===== src/rtl/rom_pkg.sv =====
`timescale 1ns/1ps
`default_nettype none
// ============================================================================
// Module   : rom_pkg
// Brief    : Shared widths, types and state encoding for the ROM burst reader.
// Revision : 1.0 - initial release
// ============================================================================
package rom_pkg;

  localparam int ADDR_W = 19;
  localparam int DATA_W = 16;
  localparam int LANES  = 10;
  localparam int LEN_W  = ADDR_W + 1;

  typedef logic [ADDR_W-1:0] addr_t;
  typedef logic [DATA_W-1:0] word_t;
  typedef logic [LEN_W-1:0]  len_t;

  typedef enum logic [1:0] {
    IDLE      = 2'd0,
    RUN       = 2'd1,
    WAIT_LAST = 2'd2
  } rd_state_e;

  // Words consumed by one beat: a full beat, or whatever is left.
  function automatic len_t lanes_used(input len_t remaining);
    return (remaining < len_t'(LANES)) ? remaining : len_t'(LANES);
  endfunction

endpackage
`default_nettype wire


===== src/rtl/rom_burst_reader_if.sv =====
`timescale 1ns/1ps
`default_nettype none
// ============================================================================
// Module   : rom_burst_reader_if
// Brief    : ROM address/data bus plus the valid/ready output beat stream.
// Revision : 1.0 - initial release
// ============================================================================
interface rom_burst_reader_if;
  import rom_pkg::*;

  logic [LANES*ADDR_W-1:0] rom_addr;
  logic [LANES*DATA_W-1:0] rom_data;
  logic                    out_valid;
  logic                    out_ready;
  logic [LANES*DATA_W-1:0] out_data;
  logic [LANES-1:0]        out_mask;
  logic                    out_last;

  modport master (
    output rom_addr,
    input  rom_data,
    output out_valid,
    input  out_ready,
    output out_data,
    output out_mask,
    output out_last
  );

  modport slave (
    input  rom_addr,
    output rom_data,
    input  out_valid,
    output out_ready,
    input  out_data,
    input  out_mask,
    input  out_last
  );

endinterface
`default_nettype wire


===== src/rtl/rom_lane_addr_gen.sv =====
`timescale 1ns/1ps
`default_nettype none
// ============================================================================
// Module   : rom_lane_addr_gen
// Brief    : Expands one cursor into LANES consecutive ROM addresses, wrapping.
// Revision : 1.0 - initial release
// ============================================================================
module rom_lane_addr_gen
  import rom_pkg::*;
(
  input  wire addr_t                   cursor,
  output wire [LANES*ADDR_W-1:0]       lane_addr
);

  // Plain ADDR_W-bit addition gives the modulo-2^ADDR_W wrap for free.
  for (genvar k = 0; k < LANES; k++) begin : g_lane
    assign lane_addr[k*ADDR_W +: ADDR_W] = cursor + addr_t'(k);
  end

endmodule
`default_nettype wire


===== src/rtl/rom_burst_reader.sv =====
`timescale 1ns/1ps
`default_nettype none
// ============================================================================
// Module   : rom_burst_reader
// Brief    : Sweeps a 10-port combinational ROM and emits registered beats.
// Revision : 1.0 - initial release
// ============================================================================
module rom_burst_reader
  import rom_pkg::*;
(
  input  wire logic            clk,
  input  wire logic            rst,
  input  wire logic            start,
  input  wire addr_t           base_addr,
  input  wire len_t            length,
  output wire                  busy,
  output wire                  done,
  rom_burst_reader_if.master   bus
);

  rd_state_e               state_q, state_d;
  addr_t                   cursor_q, cursor_d;
  len_t                    remaining_q, remaining_d;
  logic                    out_valid_q, out_valid_d;
  logic [LANES*DATA_W-1:0] out_data_q, out_data_d;
  logic [LANES-1:0]        out_mask_q, out_mask_d;
  logic                    out_last_q, out_last_d;
  logic                    busy_q, busy_d;
  logic                    done_q, done_d;

  logic                    free;
  logic [LANES-1:0]        cap_mask;
  logic [LANES*DATA_W-1:0] cap_data;
  logic                    cap_last;

  rom_lane_addr_gen u_addr_gen (
    .cursor    (cursor_q),
    .lane_addr (bus.rom_addr)
  );

  assign free     = !out_valid_q || bus.out_ready;
  assign cap_last = (remaining_q <= len_t'(LANES));

  // Lanes past the end of the transfer are zeroed rather than passed through.
  for (genvar k = 0; k < LANES; k++) begin : g_cap
    assign cap_mask[k]                  = (len_t'(k) < remaining_q);
    assign cap_data[k*DATA_W +: DATA_W] = cap_mask[k] ? bus.rom_data[k*DATA_W +: DATA_W]
                                                      : '0;
  end

  always_comb begin
    state_d     = state_q;
    cursor_d    = cursor_q;
    remaining_d = remaining_q;
    out_valid_d = out_valid_q;
    out_data_d  = out_data_q;
    out_mask_d  = out_mask_q;
    out_last_d  = out_last_q;
    done_d      = 1'b0;
    busy_d      = done_q ? 1'b0 : busy_q;

    case (state_q)
      IDLE: begin
        if (start) begin
          busy_d = 1'b1;
          if (length != '0) begin
            cursor_d    = base_addr;
            remaining_d = length;
            state_d     = RUN;
          end else begin
            done_d = 1'b1;
          end
        end
      end

      RUN: begin
        if (free) begin
          out_valid_d = 1'b1;
          out_data_d  = cap_data;
          out_mask_d  = cap_mask;
          out_last_d  = cap_last;
          cursor_d    = cursor_q + addr_t'(LANES);
          remaining_d = remaining_q - lanes_used(remaining_q);
          if (cap_last) begin
            state_d = WAIT_LAST;
          end
        end
      end

      WAIT_LAST: begin
        if (out_valid_q && bus.out_ready) begin
          out_valid_d = 1'b0;
          done_d      = 1'b1;
          state_d     = IDLE;
        end
      end

      default: begin
        state_d = IDLE;
      end
    endcase
  end

  always_ff @(posedge clk or posedge rst) begin
    if (rst) begin
      state_q     <= IDLE;
      cursor_q    <= '0;
      remaining_q <= '0;
      out_valid_q <= 1'b0;
      out_data_q  <= '0;
      out_mask_q  <= '0;
      out_last_q  <= 1'b0;
      busy_q      <= 1'b0;
      done_q      <= 1'b0;
    end else begin
      state_q     <= state_d;
      cursor_q    <= cursor_d;
      remaining_q <= remaining_d;
      out_valid_q <= out_valid_d;
      out_data_q  <= out_data_d;
      out_mask_q  <= out_mask_d;
      out_last_q  <= out_last_d;
      busy_q      <= busy_d;
      done_q      <= done_d;
    end
  end

  assign bus.out_valid = out_valid_q;
  assign bus.out_data  = out_data_q;
  assign bus.out_mask  = out_mask_q;
  assign bus.out_last  = out_last_q;
  assign busy          = busy_q;
  assign done          = done_q;

endmodule
`default_nettype wire


===== src/flat_wrapper.sv =====
// flat-port wrapper written by rule: the top's interface ports become plain ports
module rom_burst_reader_flat import rom_pkg::*;
  (clk, rst, start, base_addr, length, busy, done, bus_rom_addr, bus_rom_data, bus_out_valid, bus_out_ready, bus_out_data, bus_out_mask, bus_out_last);
  rom_burst_reader_if bus_i ();
  input  wire logic clk;
  input  wire logic rst;
  input  wire logic start;
  input  wire addr_t base_addr;
  input  wire len_t length;
  output wire busy;
  output wire done;
  output wire logic [$bits(bus_i.rom_addr)-1:0] bus_rom_addr;
  input wire logic [$bits(bus_i.rom_data)-1:0] bus_rom_data;
  output wire logic [$bits(bus_i.out_valid)-1:0] bus_out_valid;
  input wire logic [$bits(bus_i.out_ready)-1:0] bus_out_ready;
  output wire logic [$bits(bus_i.out_data)-1:0] bus_out_data;
  output wire logic [$bits(bus_i.out_mask)-1:0] bus_out_mask;
  output wire logic [$bits(bus_i.out_last)-1:0] bus_out_last;
  assign bus_rom_addr = bus_i.rom_addr;
  assign bus_i.rom_data = bus_rom_data;
  assign bus_out_valid = bus_i.out_valid;
  assign bus_i.out_ready = bus_out_ready;
  assign bus_out_data = bus_i.out_data;
  assign bus_out_mask = bus_i.out_mask;
  assign bus_out_last = bus_i.out_last;
  rom_burst_reader u_core (.clk(clk), .rst(rst), .start(start), .base_addr(base_addr), .length(length), .busy(busy), .done(done), .bus(bus_i));
endmodule

===== config.mk =====
export PLATFORM = ihp-sg13g2
export DESIGN_NAME = rom_burst_reader_flat
export DESIGN_NICKNAME = d
export VERILOG_FILES = /design/src/rtl/rom_pkg.sv /design/src/rtl/rom_burst_reader_if.sv /design/src/rtl/rom_lane_addr_gen.sv /design/src/rtl/rom_burst_reader.sv /design/src/flat_wrapper.sv
export SDC_FILE = /design/constraint.sdc
export NUM_CORES = 1
export LEC_CHECK = 0
export BUFFER_PORTS_ARGS = -buffer_cell sg13g2_buf_2
export CORE_ASPECT_RATIO = 2
export CORE_UTILIZATION = 50
export DETAILED_ROUTE_END_ITERATION = 10
export GPL_ROUTABILITY_DRIVEN = 0
export PLACE_DENSITY = 0.82
export SLEW_MARGIN = 5
export SYNTH_ARGS = -nofsm -noshare
export SYNTH_HDL_FRONTEND = slang
export SYNTH_HIERARCHICAL = 1
export SYNTH_SLANG_ARGS = --single-unit
export TNS_END_PERCENT = 50

===== constraint.sdc =====
create_clock -name clk -period 6.3 [get_ports clk]
set_input_delay 1.26 -clock clk [delete_from_list [all_inputs] [get_ports clk]]
set_output_delay 1.26 -clock clk [all_outputs]
set_load 0.01 [all_outputs]

* Word level (Yosys, flattened, before mapping)
Index checks and enable logic that the tools add are counted.
Operators by class: $add $sub $neg 11, order comparisons 12, eq/ne operators 7, multiplexer cells 35, reductions and logical operators 11
Operators by type and width (number):
- $mux W16 | 10
- $lt A3 B20 Y1 const A | 4
- $mux W20 | 4
- $add A19 B3 Y19 const B | 4
- $add A19 B4 Y19 const B | 3
- $mux W19 | 3
- $lt A1 B20 Y1 const A | 2
- $lt A2 B20 Y1 const A | 2
- $lt A4 B20 Y1 const A | 2
- $pmux W20 S2 | 1
- $add A19 B2 Y19 const B | 2
- $pmux W19 S2 | 1
- $le A20 B4 Y1 const B | 1
- $lt A20 B4 Y1 const B | 1
- $reduce_bool A20 Y1 | 1
- $sub A20 B20 Y20 | 1
- $add A19 B1 Y19 const B | 1
- $mux W2 | 5
- $mux W1 | 8
- $ne A2 B1 Y1 const B | 4
- $pmux W2 S3 | 1
- $reduce_and A5 Y1 | 1
- $pmux W1 S2 | 2
- $reduce_and A4 Y1 | 1
- other kinds (10) | 11
Storage, ports and cells: register bits after elaboration 215, output and inout bits 364, word-level logic and storage cells 85

* Depth between registers and ports, before layout
word-level depth 5, gate-level depth with buffers 9, gate-level depth less buffers 5

* Cells and area by module
The synthesis kept the hierarchy.
Modules (own cells, without submodules):
- rom_burst_reader | times used 1, cells each 1109, area each 18009.2 µm², seq. area each 10532.6 µm²
- rom_lane_addr_gen | times used 1, cells each 404, area each 4312.8 µm², seq. area each 0.0 µm²

* Worst setup path after synthesis
No wires, ideal clock.
path type register -> output, from reg u_core.cursor_q[16], to out bus_rom_addr[112], data arrival time 1.084 ns, setup slack 3.956 ns, cell stages (with the launch flop) 6, buffers on the path 1, path through dfrbpq_1 buf_16 nand4_1 nor4_2 nand2_1 xnor2_1
Between the ends: cells in the longest elaborated chain, start to end 1
RTL lines:
- start, declared | RTL line rom_burst_reader.sv:22 | addr_t cursor_q, cursor_d;
- start signal, assigned | RTL line rom_burst_reader.sv:117 | cursor_q <= cursor_d;
- $add A19 B3 Y19 | RTL line rom_lane_addr_gen.sv:17 | assign lane_addr[k*ADDR_W +: ADDR_W] = cursor + addr_t'(k);
- end, declared | RTL line flat_wrapper.sv:12 | output wire logic [$bits(bus_i.rom_addr)-1:0] bus_rom_addr;
Every way passes these cells.

* Final worst setup path
from reg u_core.cursor_q[6], to out bus_rom_addr[110]
Same word-level chain as after synthesis.

==> flow_summary_export.csv <==
group,metric,value,unit
clock_network,cts_buffer_depth,3,
yosys,ys_ff_latch,215,
global_routing,grt.overflow.total,0,
yosys,syn_area_per_cell,14.8,µm²
layout,synthToLayoutAreaGrowth,28.5,%
detailed_routing,post_drt_wl_per_cell,29.7,µm
sta,fin_tns_setup,0,ns
sta,layout_min_cycle_time,3.34,ns
yosys,ys.flop_type,"dfrbpq_1",
critical_path,crit_fanout,8,
critical_path,critPathRequiredTime,5.04,ns
critical_path,crit_start,"u_core/cursor_q[6]$_DFFE_PP0P_",
outcome,status,"complete, no violations",
yosys,yosysWarnings,5,
sta,slew_viol_final,0,
sta,drv_fanout,0,
layout,diodes,0,
clock_network,cts_resized,0,
placed_design,placed_area,27200,µm²
yosys,ys_types,33,
floorplanning,rows,78,
detailed_routing,dr.pass1.iters,5,
layout,layout_commonest_cell,"buf_2",
clock_network,clk_pin_slew,0.03,ns
layout,fin_util,65.4,%
critical_path,crit_slowest_cell,"nand4_1",
floorplanning,die_area,61600,µm²
critical_path,path_buf_inv,3,
critical_path,reg2reg_depth,12,
critical_path,crit_type,"register to primary output",
sta,post-route-period-util,53.0,%
power,power.density,188,nW/µm²
flow_run,cap_violations,0,
placed_design,placed_cells,2096,
detailed_routing,vias,12500,
placed_design,dp_hpwl,52900,µm
critical_path,cp_cell_sequence,"nand4_1 -> nor2_1 -> buf_1 -> buf_1 -> nand3_1 -> xnor2_1 -> buf_2",
yosys,synth-seq-area-share,47.2,%
critical_path,r2r_slack,3.94,ns
yosys,synth_area,22300,µm²
clock_network,post_cts.repair.setup_buffers,0,
floorplanning,core-area,43900,µm²
layout,nNetsFinal,2333,
power,p_leak,1160,nW
sta,whs,0.281,ns
floorplanning,die_w,184,µm
detailed_routing,postRouteAntennaNets,0,
power,vdd_ir_drop_max,2470,µV
global_routing,antenna_found_initial,0,
yosys,synth_nets,1716,
critical_path,crit_end,"bus_rom_addr[110]",
clock_network,cts_root_buf,"buf_16",
critical_path,r2r_end,"u_core/bus.out_data[86]$_DFFE_PP0P_",
floorplanning,die_y,334,µm
detailed_routing,viasPerCell,5.89,
sta,setup_viol,0,
critical_path,endpoint_kind,"primary output",
yosys,postSynthCellCount,1513,
clock_network,cts_buffers,32,
floorplanning,start_util,50.9,%
global_routing,grt_pass1_wl,91800,µm
critical_path,cpPeakStageDelay,0.50,ns
clock_network,clock-sinks,215,
critical_path,crit_family,"simple AND/OR/NAND/NOR gates",
critical_path,start_kind,"register",
placed_design,portBuffers,566,
layout,drive_above_1_share,28.7,%
clock_network,htree_levels,2,
layout,fill_cells,2165,
detailed_routing,drc,0,
sta,slew_headroom,78.8,%
floorplanning,ios,567,
global_routing,grt_pass1_vias,12000,
critical_path,path_common_cell,"buf_1",
sta,skew,0.00822,ns
sta,fmax,299,MHz
hold_path,hp-class,"register to register",
sta,tightest_slew,0.533,ns
global_routing,grt_usage,13.1,%
layout,final_cell_mix,"buf_2, nand2_1, o21ai_1, dfrbpq_1, inv_1",
layout,layout.cells.non_filler,2130,
layout,final_cell_area,28700,µm²
detailed_routing,finalWirelength,63300,µm
clock_network,cts_tree,"done",
critical_path,cp.depth,7,
critical_path,arrival,2.08,ns
sta,hold_viol,0,
clock_network,cts-hold-fix-buffers,0,
floorplanning,taps,0,
sta,rsz0062_at_grt,"false",
global_routing,grt_max_degree,9,
clock_network,clk_latency,0.25,ns
critical_path,r2r-start,"u_core/state_q[0]$_DFFE_PP0P_",
detailed_routing,drtIter0Drc,976,
-- flip-flops by register name, summed over array words and instances, names as in the netlist --
signal / count
u_core/bus.out_data: 160
u_core/remaining_q: 20
u_core/cursor_q: 19
u_core/bus.out_mask: 10
u_core/state_q: 2
u_core/bus.out_last: 1
u_core/bus.out_valid: 1
u_core/busy: 1
u_core/done: 1
-- worst reg2reg max path: stages (launching register included) --
cell	delay, ns
dfrbpq_1	0.25
nor2b_1	0.33
nand2_1	0.26
buf_1	0.19
buf_1	0.15
buf_1	0.16
buf_1	0.15
buf_1	0.15
buf_1	0.16
buf_1	0.15
buf_1	0.16
nand2_1	0.07
o21ai_1	0.05
-- final cells by class --
class	instances	area [µm²]	area share, %
multi-input combinational	943	9180	32.0
sequential	215	10500	36.7
timing repair buffer	739	6390	22.3
clock buffer	33	1500	5.22
inverter	199	1080	3.78
clock inverter	1	5.44	0.0190
-- power by group --
part / switching (W) / total (W) / internal (W)
clock network: 0.000393 / 0.00116 / 0.000762
registers: 0.000138 / 0.00231 / 0.00217
logic: 0.00112 / 0.00192 / 0.000792
-- through the flow --
step / setup slack [ns] / total power [W]
after global placement: 3.08 / 0.00417
after detailed placement: 2.98 / 0.00421
final: 2.96 / 0.00538
after CTS: 2.95 / 0.00537
after global routing: 2.71 / 0.00560
after floorplan: 1.19 / 0.00339
-- cells in the mapped netlist, types with 19 or more instances --
library cell	number	area, µm²
buf_2	28	254
a21o_1	19	241
nand3_1	43	390
o21ai_1	218	1980
nor2_1	72	523
nand4_1	27	294
buf_1	104	755
a21oi_1	26	236
xor2_1	32	464
xnor2_1	111	1610
dfrbpq_1	215	10500
inv_1	199	1080
nand2_1	265	1920
-- cells by family (layout without fill, tap and decap cells) --
group,after synthesis,after routing,share of synthesized area [%]
AOI/OAI and AO/OA,294,294,12.8
and+or+nand+nor,506,506,19.0
xor gates and xnor gates,143,143,9.30
buffers and inverters,355,972,11.7
DFF,215,215,47.2
-- worst min path at each step --
| stage | slack (ns) | cells after the start | from | endpoint |
|---|---|---|---|---|
| after floorplan | 0.28 | 1 | u_core/done$_DFF_PP0_ | u_core/busy$_DFF_PP0_ |
| after global placement | 0.27 | 2 | u_core/bus.out_data[25]$_DFFE_PP0P_ | u_core/bus.out_data[25]$_DFFE_PP0P_ |
| after detailed placement | 0.28 | 2 | u_core/bus.out_data[144]$_DFFE_PP0P_ | u_core/bus.out_data[144]$_DFFE_PP0P_ |
| after CTS | 0.28 | 2 | u_core/bus.out_data[144]$_DFFE_PP0P_ | u_core/bus.out_data[144]$_DFFE_PP0P_ |
| after global routing | 0.29 | 2 | u_core/bus.out_data[74]$_DFFE_PP0P_ | u_core/bus.out_data[74]$_DFFE_PP0P_ |
| final | 0.28 | 1 | u_core/done$_DFF_PP0_ | u_core/busy$_DFF_PP0_ |
-- metal layers --
layer,vias to the layer above,track usage (%),wire (µm)
Metal1,6198,-,-
Metal2,5879,33.5,32000
Metal3,460,19.7,28000
Metal4,2,0.648,3270
Metal5,-,0,6
(Power assumes the default switching activity.)
